### src/rtl/uart_baud_tick.sv
// Bit-period divider for the UART pair: counts CLOCK_DIV-1 down to 0 and pulses tick
// on the cycle the count is 0, reloading on that edge or whenever restart is high.
module uart_baud_tick #(
  parameter int CLOCK_DIV = 104
) (
  input  logic clock,
  input  logic resetn,
  input  logic restart,
  output logic tick
);

  localparam int DW = $clog2(CLOCK_DIV);
  localparam logic [DW-1:0] RELOAD = DW'(CLOCK_DIV - 1);

  logic [DW-1:0] div;

  always_ff @(posedge clock or negedge resetn) begin
    if (!resetn) begin
      div <= '0;
    end else if (restart || (div == '0)) begin
      div <= RELOAD;
    end else begin
      div <= div - 1'b1;
    end
  end

  assign tick = (div == '0);

  a_div_range: assert property (@(posedge clock) disable iff (!resetn) div <= RELOAD);

endmodule

### src/rtl/axis_uart_tx.sv
// AXI-stream byte sink driving an 8N1-style serial line (start, data LSB-first, stop).
// Define AXIS_UART_TX_PARITY_EN to insert an even-parity bit after the data bits.
module axis_uart_tx #(
  parameter int CLOCK_DIV = 104,
  parameter int DATA_BITS = 8
) (
  input  logic                 clock,
  input  logic                 resetn,
  input  logic [DATA_BITS-1:0] idata,
  input  logic                 ivalid,
  output logic                 iready,
  output logic                 txd,
  output logic                 busy
);

  localparam int BW = $clog2(DATA_BITS);

`ifdef AXIS_UART_TX_PARITY_EN
  localparam int SW = 3;
  localparam logic [SW-1:0] S_PARITY = 3'd4;
`else
  localparam int SW = 2;
`endif
  localparam logic [SW-1:0] S_IDLE  = SW'(0);
  localparam logic [SW-1:0] S_START = SW'(1);
  localparam logic [SW-1:0] S_DATA  = SW'(2);
  localparam logic [SW-1:0] S_STOP  = SW'(3);

  logic [SW-1:0]        state, state_n;
  logic [DATA_BITS-1:0] shift, shift_n;
  logic [BW-1:0]        bit_cnt, bit_cnt_n;
  logic                 txd_n, busy_n, iready_n;
  logic                 accept, tick;

  assign accept = ivalid && iready;

  // The divider restarts on accept so the start bit is a full CLOCK_DIV cycles.
  uart_baud_tick #(.CLOCK_DIV(CLOCK_DIV)) u_baud (
    .clock   (clock),
    .resetn  (resetn),
    .restart (accept),
    .tick    (tick)
  );

`ifdef AXIS_UART_TX_PARITY_EN
  logic parity, parity_n;

  always_ff @(posedge clock or negedge resetn) begin
    if (!resetn) parity <= 1'b0;
    else         parity <= parity_n;
  end
`endif

  always_ff @(posedge clock or negedge resetn) begin
    if (!resetn) begin
      state   <= S_IDLE;
      shift   <= '0;
      bit_cnt <= '0;
      txd     <= 1'b1;
      busy    <= 1'b0;
      iready  <= 1'b1;
    end else begin
      state   <= state_n;
      shift   <= shift_n;
      bit_cnt <= bit_cnt_n;
      txd     <= txd_n;
      busy    <= busy_n;
      iready  <= iready_n;
    end
  end

  always_comb begin
    state_n   = state;
    shift_n   = shift;
    bit_cnt_n = bit_cnt;
    txd_n     = txd;
    busy_n    = busy;
    iready_n  = iready;
`ifdef AXIS_UART_TX_PARITY_EN
    parity_n  = parity;
`endif
    case (state)
      S_IDLE: begin
        if (accept) begin
          state_n  = S_START;
          shift_n  = idata;
          txd_n    = 1'b0;
          busy_n   = 1'b1;
          iready_n = 1'b0;
`ifdef AXIS_UART_TX_PARITY_EN
          parity_n = ^idata;
`endif
        end
      end
      S_START: begin
        if (tick) begin
          state_n   = S_DATA;
          txd_n     = shift[0];
          bit_cnt_n = BW'(DATA_BITS - 1);
        end
      end
      S_DATA: begin
        if (tick) begin
          if (bit_cnt != '0) begin
            shift_n   = shift >> 1;
            txd_n     = shift[1];
            bit_cnt_n = bit_cnt - 1'b1;
          end else begin
`ifdef AXIS_UART_TX_PARITY_EN
            state_n = S_PARITY;
            txd_n   = parity;
`else
            state_n = S_STOP;
            txd_n   = 1'b1;
`endif
          end
        end
      end
`ifdef AXIS_UART_TX_PARITY_EN
      S_PARITY: begin
        if (tick) begin
          state_n = S_STOP;
          txd_n   = 1'b1;
        end
      end
`endif
      S_STOP: begin
        if (tick) begin
          state_n  = S_IDLE;
          busy_n   = 1'b0;
          iready_n = 1'b1;
        end
      end
      default: begin
        state_n  = S_IDLE;
        txd_n    = 1'b1;
        busy_n   = 1'b0;
        iready_n = 1'b1;
      end
    endcase
  end

  a_ready_idle: assert property (@(posedge clock) disable iff (!resetn) iready == (state == S_IDLE));
  a_idle_line:  assert property (@(posedge clock) disable iff (!resetn) !busy |-> txd);

endmodule

### config.mk
export PLATFORM = ihp-sg13g2
export DESIGN_NAME = axis_uart_tx
export DESIGN_NICKNAME = d
export VERILOG_FILES = /design/src/rtl/uart_baud_tick.sv /design/src/rtl/axis_uart_tx.sv
export SDC_FILE = /design/constraint.sdc
export NUM_CORES = 1
export LEC_CHECK = 0
export BUFFER_PORTS_ARGS = -buffer_cell sg13g2_buf_2
export CAP_MARGIN = 20
export CORE_MARGIN = 20
export CORE_UTILIZATION = 40
export DETAILED_ROUTE_END_ITERATION = 10
export HOLD_SLACK_MARGIN = 0.15
export PLACE_DENSITY = 0.59
export SETUP_SLACK_MARGIN = 0.4
export SLEW_MARGIN = 10
export SYNTH_ARGS = -nofsm -noshare
export SYNTH_HDL_FRONTEND = slang
export SYNTH_SLANG_ARGS = --single-unit
### constraint.sdc
create_clock -name clock -period 2.7 [get_ports clock]
set_input_delay 0.27 -clock clock [delete_from_list [all_inputs] [get_ports clock]]
set_output_delay 0.27 -clock clock [all_outputs]
set_load 0.03 [all_outputs]
Word-level counts from Yosys, hierarchy flattened
Cells that the tools add are included.
- register bits after elaboration: 23
- input bits: 11
- add/subtract/negate cells: 2
- eq/ne operators: 9
- muxes and demuxes: 25
- reductions and logical operators: 14
- operators with widths (operator ; number):
    two-way mux 8 bit ; 3
    case mux 8 bit (2 select lines) ; 1
    AND reduction 4 bit ; 3
    two-way mux 2 bit ; 5
    != test 2 bit, second input constant ; 5
    two-way mux 3 bit ; 3
    case mux 2 bit (4 select lines) ; 1
    zero test 7 bit ; 1
    two-way mux 1 bit ; 7
    two-way mux 7 bit ; 1
    subtractor 7 x 1 -> 7 bit, second input constant ; 1
    case mux 3 bit (2 select lines) ; 1
    nonzero test 2 bit ; 3
    nonzero test 3 bit ; 2
    AND reduction 5 bit ; 1
    equality test 2 bit, second input constant ; 2
    case mux 1 bit (2 select lines) ; 2
    case mux 1 bit (3 select lines) ; 1
    AND reduction 3 bit ; 1
    subtractor 3 x 1 -> 3 bit, second input constant ; 1
    equality test 2 x 1 -> 1 bit, second input constant ; 1
    zero test 2 bit ; 1
    != test 2 x 1 -> 1 bit, second input constant ; 1
    logical AND 1 bit ; 1
    logical OR 1 bit ; 1

Depth between registers and ports, before layout
Gate-level depths: netlist of the first run.
- word-level depth: 4
- depth in mapped cells: 6
- gate-level depth less buffers: 4

Hierarchy
A second synthesis of the first run with hierarchy kept.
- cells, all modules: 112
- area, all modules: 2144.5 µm²
- modules (own cells, without submodules) (module ; times used ; cells an instance ; area an instance (µm²) ; seq. area each (µm²)):
    axis_uart_tx ; 1 ; 80 ; 1547.6 ; 783.8
    uart_baud_tick ; 1 ; 32 ; 596.9 ; 342.9

Least setup slack after synthesis of the first run
Ideal clock, no wire load.
- kind: reg-to-reg
- start point: reg u_baud.div[0]
- end point: reg bit_cnt[1]
- setup time: 0.119 ns
- arrival time: 0.916 ns
- data required time: 2.581 ns
- slack: 1.665 ns
- stages on the path, launching flop included: 7
- buffers on the path: 2
- clock period less this slack: 1.035 ns
- cells stage by stage: dfrbpq_1 -> or4_1 -> buf_4 -> or3_1 -> buf_4 -> or4_1 -> nand3_1
- word-level cells in the longest chain between the ends: 3
- ends and longest elaborated chain (item ; line ; RTL):
    start, declared ; uart_baud_tick.sv:15 ; logic [DW-1:0] div;
    start signal, assigned ; uart_baud_tick.sv:23 ; div <= div - 1'b1;
    zero test 7 bit (*) ; uart_baud_tick.sv:27 ; assign tick = (div == '0);
    != test 2 bit (no line) ; n/a ;
    AND reduction 4 bit (no line) (*) ; n/a ;
    end signal, assigned ; axis_uart_tx.sv:65 ; bit_cnt <= bit_cnt_n;
    end, declared ; axis_uart_tx.sv:31 ; logic [BW-1:0] bit_cnt, bit_cnt_n;
Mark *: on every way between the ends. The rest lies on a longest branch, timed or not.
A chain may end at the register's enable or synchronous reset.

Final worst setup path of the first run
- start point: reg bit_cnt[0]
- end point: reg shift[7]
- word-level cells in the longest chain between the ends: 3
- ends and longest elaborated chain (item ; line ; RTL):
    nonzero test 3 bit ; axis_uart_tx.sv:104 ; if (bit_cnt != '0) begin
    != test 2 bit (no line) ; n/a ;
    AND reduction 4 bit (no line) ; n/a ;
    end signal, assigned ; axis_uart_tx.sv:64 ; shift <= shift_n;
    end, declared ; axis_uart_tx.sv:30 ; logic [DATA_BITS-1:0] shift, shift_n;
No other way between the ends.

==> impl_metrics.ini, run 1 <==
[synthesis]
yosysWarnings = 1
synth_cell_types = 22
synthesis.nets = 121
synth_area_leaders = dfrbpq_1 54%, mux2_1 13%, o21ai_1 4.8%
synth_top_flop_cell = dfrbpq_1
synth_top_area_share_pct = 54.2
synth_top_cell_by_area = dfrbpq_1
netlist_area_um2 = 2080
syn_inst = 110
syn_area_per_cell_um2 = 18.9
ys_ff_latch = 23
ys_seq_area_share_pct = 54.2

[timing]
setup_viol = 0
rsz0062_at_grt = no
tns_ps = 0
drv_fanout = 0
max_clock_freq_mhz = 726
finalHoldViolCount = 0
fin_crit_ps = 1380
worst_pin_slew_ps = 534
slew_headroom_pct = 78.7
finalCritPeriodShare_pct = 51.0
slew_violations = 0
skew_ps = 2.78

[finish]
syn_to_final_growth_pct = 8.73
antenna_cells = 0
regArea_um2 = 1130
multiInputGateArea_um2 = 875
drive_gt1_share_pct = 16.2
most-common-layout-cells = 23 x dfrbpq_1, 15 x mux2_1, 13 x buf_2
stdcell_area_um2 = 2260
nets = 142
final_common_cell = dfrbpq_1
fillers = 273

[placed_design]
gp_congestion = 0.478
placedInstanceArea_um2 = 2180
portBuffers = 13
hpwl_um = 2410

[cts]
cts_tree = done
clock-sinks = 23
hold_buffers = 0
h-tree-depth = 2
cts.clk_slew.worst_paths_ps = 40
cts.repair.resized = 0
cts_root_buffer = buf_4
clock_latency_ps = 190
cts_made_buffers = 5
cts_buffer_depth = 2
post-cts-setup-buffer-count = 0

[setup_path]
worst-endpoint-arrival_ps = 1450
start_kind = flop
cpPeakStageDelay_ps = 440
cp_cell_sequence = nor3_1 -> nor4_2 -> o21ai_1 -> mux2_1
startpoint = bit_cnt[0]
reg2reg_from = bit_cnt[0]
crit_type = reg2reg
crit_path_end_kind = flop
cp_max_fo = 8
worst_path_max_delay_cell = o21ai_1
required_ps = 2780

[floorplan]
dieWidth_um = 112
ios = 14
num_rows = 18
n_tap_cell = 0
initial_core_util_pct = 42.7
fp.dieH_um = 112
fp.dieArea_um2 = 12600
coreArea_um2 = 4870

[global_route]
grt_pass1_wl_um = 5100
grt_overflow = 0
grt_pass1_vias = 847
grt_start_max_net_pins = 9
track_usage_pct = 3.80
antenna_found_initial = 0

[power]
powerDensity_nw_per_um2 = 270
power.leakage_nw = 176
peakVddDrop_v = 0.00145

[route]
drt_iter0_markers = 34
wl_metal2_um = 1810
routed_wl_um = 3150
routed-wl-metal3_um = 1330
drtPass1Iterations = 4
viasPerCell = 6.05
drt.antenna.violating_nets = 0
drc = 0
vias = 787
wl_per_cell_um = 24.2
metal4_length_um = 18

[flow_run]
drv_cap = 0

[worst_hold_path]
hold_path_class = in2async

[outcome]
outcome = finished clean
Yosys cell counts (2+ instances only):
| cell | n |
|---|---|
| nor2_1 | 9 |
| nor2b_1 | 2 |
| inv_1 | 5 |
| nand3_1 | 4 |
| or3_2 | 2 |
| or4_1 | 4 |
| nand2_1 | 9 |
| nand2b_1 | 4 |
| a21oi_1 | 5 |
| o21ai_1 | 11 |
| mux2_1 | 15 |
| nor3_1 | 6 |
| buf_4 | 3 |
| dfrbpq_1 | 23 |
path summary, 6_finish.rpt:
kind	end	slack [ps]	cells after the start
worst max register to register	shift[7]	1320	4
worst max-delay path	shift[7]	1320	4
worst min-delay path	bit_cnt[0]	280	1
min in group clock	iready	290	3
worst min register to register	busy	300	2
max in group asynchronous	shift[0]	1980	3
cell families after synthesis:
family	count (synthesis)	share of synthesized area (%)
xor gates and xnor gates	2	1.40
DFF	23	54.2
AOI/OAI and AO/OA	16	6.98
muxes	15	13.1
and+or+nand+nor	45	20.6
buffers and inverters	9	3.75
critical path, delay by kind of cell (launching register included):
kind            cells  cell delay, ps
compound gates      1             440
simple gates        2             340
mux                 1             260
flops               1             230
state kept, by name, summed over array words and instances, names as in the netlist:
signal / cells
shift: 8
u_baud.div: 7
bit_cnt: 3
state: 2
busy: 1
iready: 1
txd: 1
through the flow:
step	worst slack (ps)	hold slack, ps	power (mW)	instances	util (%)
floorplan	1670	281	0.464	110	-
global placement	1300	288	0.475	124	44.9
detailed placement	1280	294	0.476	124	44.9
CTS	1320	277	0.614	130	46.5
global route	1240	273	0.630	130	46.5
finish	1320	280	0.611	130	46.5
report_power, final:
group	switching, mW	internal [mW]	total (mW)
clock	0.0706	0.0693	0.140
sequential	0.00253	0.449	0.452
combinational	0.00947	0.00927	0.0187
total	0.0826	0.528	0.611
routing by layer:
metal | up-vias | share of wire, % | global-route usage (%)
Metal4 | 0 | 0.57 | 0.0390
Metal2 | 332 | 57 | 10.0
Metal5 | - | 0 | 0
Metal3 | 8 | 42 | 5.71
Metal1 | 447 | - | -
layout make-up:
cell class | instances | share of cell area [%]
multi-input cells | 78 | 38.7
flip-flops and latches | 23 | 49.8
clock buffers | 5 | 3.21
repair buffers | 18 | 6.82
clock inverters | 1 | 0.241
inverters | 5 | 1.20
Power figures use the tool's default switching activity.
==> run 2: changes to the inputs <==
- ABC_AREA: default -> 1
- PLACE_DENSITY: 0.59 -> 0.62
- clock period: 2.7 -> 1.16 ns (I/O delays scaled with it)
==> run 2 against run 1 <==
Clock-buffer cell count unchanged. Register-to-register slack got worse by 1300 ps. Hold slack lost 140 ps. Global-route usage grew 0.46 points. Utilization up 7.4 points. First-iteration DRC count grew to 2.6 times the previous value. Fmax up 22%. Die area grew 0.89%. Cell area is 17% higher. Largest cell class unchanged.
==> impl_metrics.ini, run 2 <==
[finish]
largest_register_ff_count = 8
top_register = shift
top_regs = shift: 8 flops, u_baud.div: 7 flops, bit_cnt: 3 flops
most-common-layout-cells = 24 x nand2_2, 21 x inv_1, 21 x nand2_1, 21 x dfrbpq_1, 17 x buf_1
syn_to_final_growth_pct = 25.0
final_common_cell = nand2_2
drive_gt1_share_pct = 33.5
antenna_cells = 0
nets = 194
stdcell_count = 182

[synthesis]
synth_top_flop_cell = dfrbpq_1
synth_top_area_share_pct = 53.4
synth_common_cells = 43 x nand2_1, 23 x dfrbpq_1, 22 x inv_1
syn_inst = 140
ys_seq_area_share_pct = 53.4
yosysWarnings = 1
synth_area_leaders = dfrbpq_1 53%, nand2_1 15%, inv_1 5.7%
ys_ff_latch = 23
syn_area_per_cell_um2 = 15.1
synth_cell_types = 20
synth_top_cell_by_area = dfrbpq_1
netlist_area_um2 = 2110
synthesis.nets = 151
yosys.cell_count.top_type = nand2_1

[cts]
hold_buffers = 1
cts.clk_slew.worst_paths_ps = 50
cts_made_buffers = 5
clock_latency_ps = 190
cts_tree = done
h-tree-depth = 2
cts_root_buffer = buf_4
clock-sinks = 23
cts_buffer_depth = 2

[power]
powerDensity_nw_per_um2 = 535
fin_total_pwr_mw = 1.41
peakVddDrop_v = 0.00336
power_frac_comb_pct = 2.5
clkPwrFrac_pct = 23.7
internal-power_mw = 1.22
power.leakage_nw = 156
seq_power_share_pct = 73.8
p_sw_uw = 190
p_sw_share_pct = 13.4

[global_route]
grt_use_metal2_pct = 11.1
track_usage_pct = 4.26
grt_start_max_net_pins = 9
grt_pass1_vias = 990
use_metal3_pct = 6.52
gr-usage-metal4_pct = 0
grt_overflow = 0
grt_pass1_wl_um = 5820
antenna_found_initial = 0
top_usage_layer = Metal2

[floorplan]
fp.dieArea_um2 = 12700
dieWidth_um = 113
n_tap_cell = 0
fp.dieH_um = 113
initial_core_util_pct = 43.0
num_rows = 18
coreArea_um2 = 4900
ios = 14

[route]
wl_per_cell_um = 20.0
drt_iter0_markers = 87
viasPerCell = 5.44
drc = 0
vias = 990
drtPass1Iterations = 4
routed_wl_um = 3640
drt.antenna.violating_nets = 0

[setup_path]
required_ps = 1230
worst-endpoint-arrival_ps = 1200
worst_path_max_delay_cell = dfrbpq_2
cpPeakStageDelay_ps = 190
cp_cell_sequence = nor2_2 -> nand3_1 -> nor2b_2 -> nand3_1 -> buf_4 -> buf_2 -> nor2_2 -> buf_1 -> o21ai_1
crit_type = reg2reg
crit_path_end_kind = flop
cp_max_fo = 7
start_kind = flop

[placed_design]
dp_cells = 161
gp_congestion = 0.487
portBuffers = 13
pre_cts_slack_ps = 36.3
hpwl_um = 2450

[worst_hold_path]
hold_path_class = in2reg

[timing]
rsz0062_at_grt = yes
slew_headroom_pct = 90.9
drv_fanout = 0
setup_ws_ps = 31.8
finalHoldViolCount = 0
skew_ps = 3.99
setup_viol = 0
fin_crit_ps = 1130
max_clock_freq_mhz = 886
tns_ps = 0
finalCritPeriodShare_pct = 97.3
holdWs_ps = 139
slew_violations = 0
worst_pin_slew_ps = 227

[flow_run]
drv_cap = 0

[outcome]
outcome = finished clean
[run 2: layout make-up]
class,instances,area [µm²]
inverter,23,131
clock buffer,5,72.6
multi-input combinational,92,922
fill,281,2260
timing repair buffer,38,376
sequential,23,1130
clock inverter,1,5.44
[run 2: power groups by stage]
| stage | Clock (mW) | Sequential, mW | Combinational (mW) |
|---|---|---|---|
| 6_report | 0.334 | 1.04 | 0.0349 |
| 5_1_grt | 0.367 | 1.04 | 0.0372 |
| 4_1_cts | 0.342 | 1.04 | 0.0334 |
| 3_5_place_dp | 0 | 1.05 | 0.0309 |
| 3_3_place_gp | 0 | 1.05 | 0.0305 |
| 2_1_floorplan | 0 | 1.05 | 0.00760 |
[run 2: cell families (layout without fill, tap and decap cells)]
logic type      after synthesis  after routing  share of synthesized area (%)
buf+inv                      25             67                           7.14
mux                           6              6                           5.16
compound gates               18             18                           8.43
simple gates                 68             68                           25.8
flops                        23             23                           53.4
[run 2: timing repair]
item	CTS	global route
pin swaps	9	15
setup endpoints to repair	22	23
gates resized for setup	7	21
hold endpoints to repair	4	1
setup buffers	8	6
[run 2: path summary, 6_finish.rpt]
| path | from | end | slack (ps) | cells past startpoint |
|---|---|---|---|---|
| max | u_baud.div[0] | bit_cnt[1] | 30 | 9 |
| min | ivalid | u_baud.div[5] | 140 | 3 |
| max reg2reg | u_baud.div[0] | bit_cnt[1] | 30 | 9 |
| min reg2reg | shift[4] | shift[4] | 300 | 2 |
| max in group asynchronous | resetn | shift[1] | 580 | 2 |
| min in group asynchronous | resetn | shift[2] | 310 | 2 |
[run 2: worst max-delay path, delay by kind of cell (launching register included)]
kind,cells,cell delay (ps)
and+or+nand+nor,5,450
buffers and inverters,3,290
DFF,1,190
AOI/OAI and AO/OA,1,70
[run 2: metal layers]
layer   vias to the layer above  wire length (µm)
Metal5                        -                 0
Metal4                        0                94
Metal3                       17              1520
Metal2                      429              2030
Metal1                      544                 -
[run 2: metrics by stage]
stage               instance area (µm²)  util [%]
CTS                                2490      50.7
floorplan                          2120         -
global placement                   2290      46.8
detailed placement                 2290      46.8
finish                             2640      53.8
global route                       2640      53.8
==> run 3: changes to the inputs <==
- MAX_ROUTING_LAYER: default -> Metal4
==> run 3 against run 2 <==
Sequential power about the same. Critical endpoint unchanged. Worst setup slack is essentially flat. Clock power is essentially flat. Combinational power hardly changed. Non-clock buffer count did not move. Highest routed layer unchanged. Register-to-register slack barely moved. Die area stayed put. Hold slack got worse by 2.2 ps.
==> impl_metrics.ini, run 3 (synthesis gave the netlist of run 2 again) <==
[outcome]
outcome = finished clean

[global_route]
gr-usage-metal4_pct = 0
grt_overflow = 0
antenna_found_initial = 0
use_metal3_pct = 6.52
grt_start_max_net_pins = 9
grt_pass1_vias = 986
grt_use_metal2_pct = 11.1
track_usage_pct = 5.94
grt_pass1_wl_um = 5840
top_usage_layer = Metal2

[placed_design]
portBuffers = 13
gp_congestion = 0.599
hpwl_um = 2450
pre_cts_slack_ps = 36.3

[finish]
top_register = shift
nets = 194
largest_register_ff_count = 8
most-common-layout-cells = 23 x nand2_2, 22 x nand2_1, 21 x inv_1, 21 x dfrbpq_1, 17 x buf_1
drive_gt1_share_pct = 33.0
syn_to_final_growth_pct = 24.9
antenna_cells = 0
final_common_cell = nand2_2
top_regs = shift: 8 flops, u_baud.div: 7 flops, bit_cnt: 3 flops

[setup_path]
worst-endpoint-arrival_ps = 1200
cp_max_fo = 7
crit_path_end_kind = flop
required_ps = 1230
cpPeakStageDelay_ps = 190
worst_path_max_delay_cell = dfrbpq_2
rrSetupSlack_ps = 30
crit_buf_inv = 3
reg2reg_from = u_baud.div[0]
crit_family = simple AND/OR/NAND/NOR gates
crit_type = reg2reg
startpoint = u_baud.div[0]
r2r_cells = 9
start_kind = flop
crit_cells = 9
cp_cell_sequence = nor2_2 -> nand3_1 -> nor2b_2 -> nand3_1 -> buf_4 -> buf_2 -> nor2_2 -> buf_1 -> o21ai_1
reg2reg_to = bit_cnt[1]

[cts]
h-tree-depth = 2
clock_latency_ps = 190
hold_buffers = 1
cts_buffer_depth = 2
cts_root_buffer = buf_4
cts_tree = done
cts_made_buffers = 5
cts.clk_slew.worst_paths_ps = 50
clock-sinks = 23

[route]
viasPerCell = 5.36
wl_per_cell_um = 20.0
routed_wl_um = 3640
vias = 975
drtPass1Iterations = 4
drt.antenna.violating_nets = 0
drt_iter0_markers = 86
drc = 0

[timing]
worst_pin_slew_ps = 232
finalCritPeriodShare_pct = 97.3
skew_ps = 3.32
finalHoldViolCount = 0
setup_viol = 0
drv_fanout = 0
fin_crit_ps = 1130
max_clock_freq_mhz = 886
setup_ws_ps = 31.6
slew_violations = 0
slew_headroom_pct = 90.7
rsz0062_at_grt = yes

[floorplan]
fp.dieH_um = 113
coreArea_um2 = 4900
initial_core_util_pct = 43.0
n_tap_cell = 0
ios = 14
num_rows = 18
fp.dieArea_um2 = 12700
dieWidth_um = 113

[worst_hold_path]
min_from = ivalid
hold_depth = 3
hold_path_class = in2reg
min_to = u_baud.div[5]

[power]
power.leakage_nw = 157
peakVddDrop_v = 0.00317
powerDensity_nw_per_um2 = 537
fin_total_pwr_mw = 1.41

[flow_run]
drv_cap = 0
-- run 3: cell count changes in the layout (fill, tap and decap cells not counted) --
cell     before  now
nand2_1      21   22
nand2_2      24   23
-- run 3: worst max-delay path by stage --
stage / to / slack, ps
after global placement: shift[1] / 70
after floorplan: shift[0] / 130
after global routing: bit_cnt[1] / -60
after CTS: shift[5] / 50
after detailed placement: shift[1] / 40
final: bit_cnt[1] / 30
-- run 3: worst min-delay path: stages --
cell and delay [ps]:
buf_2 60, nand2_1 50, nand3_1 70
-- run 3: layout make-up --
cell class	instances	area (µm²)
repair buffers	38	376
fillers	281	2270
clock buffers	5	72.6
clock inverters	1	5.44
multi-input cells	92	918
flip-flops and latches	23	1130
inverters	23	131
-- run 3: per-stage QoR --
step	std cells	utilization (%)	cell area (µm²)	setup TNS, ps	hold WS (ps)
after floorplan	140	-	2120	0	213
after global placement	161	46.8	2290	0	272
after detailed placement	161	46.8	2290	0	277
after CTS	176	50.7	2490	0	138
after global routing	182	53.7	2630	-453	140
final	182	53.7	2630	0	137
-- run 3: repair_timing --
item,CTS,global route
setup endpoints to repair,22,23
cloned,0,0
resized for setup,7,20
setup buffers,8,6
endpoints found under the hold margin,4,1
pin swaps,9,15
-- run 3: per-layer routing --
metal / wire [µm] / part of all wire (%)
Metal5: 0 / 0
Metal4: 78 / 2.1
Metal3: 1490 / 41
Metal2: 2070 / 57
-- run 3: power by group --
part / internal (mW) / switching [mW]
sequential: 1.04 / 0
combinational: 0.0178 / 0.0170
clock: 0.162 / 0.174
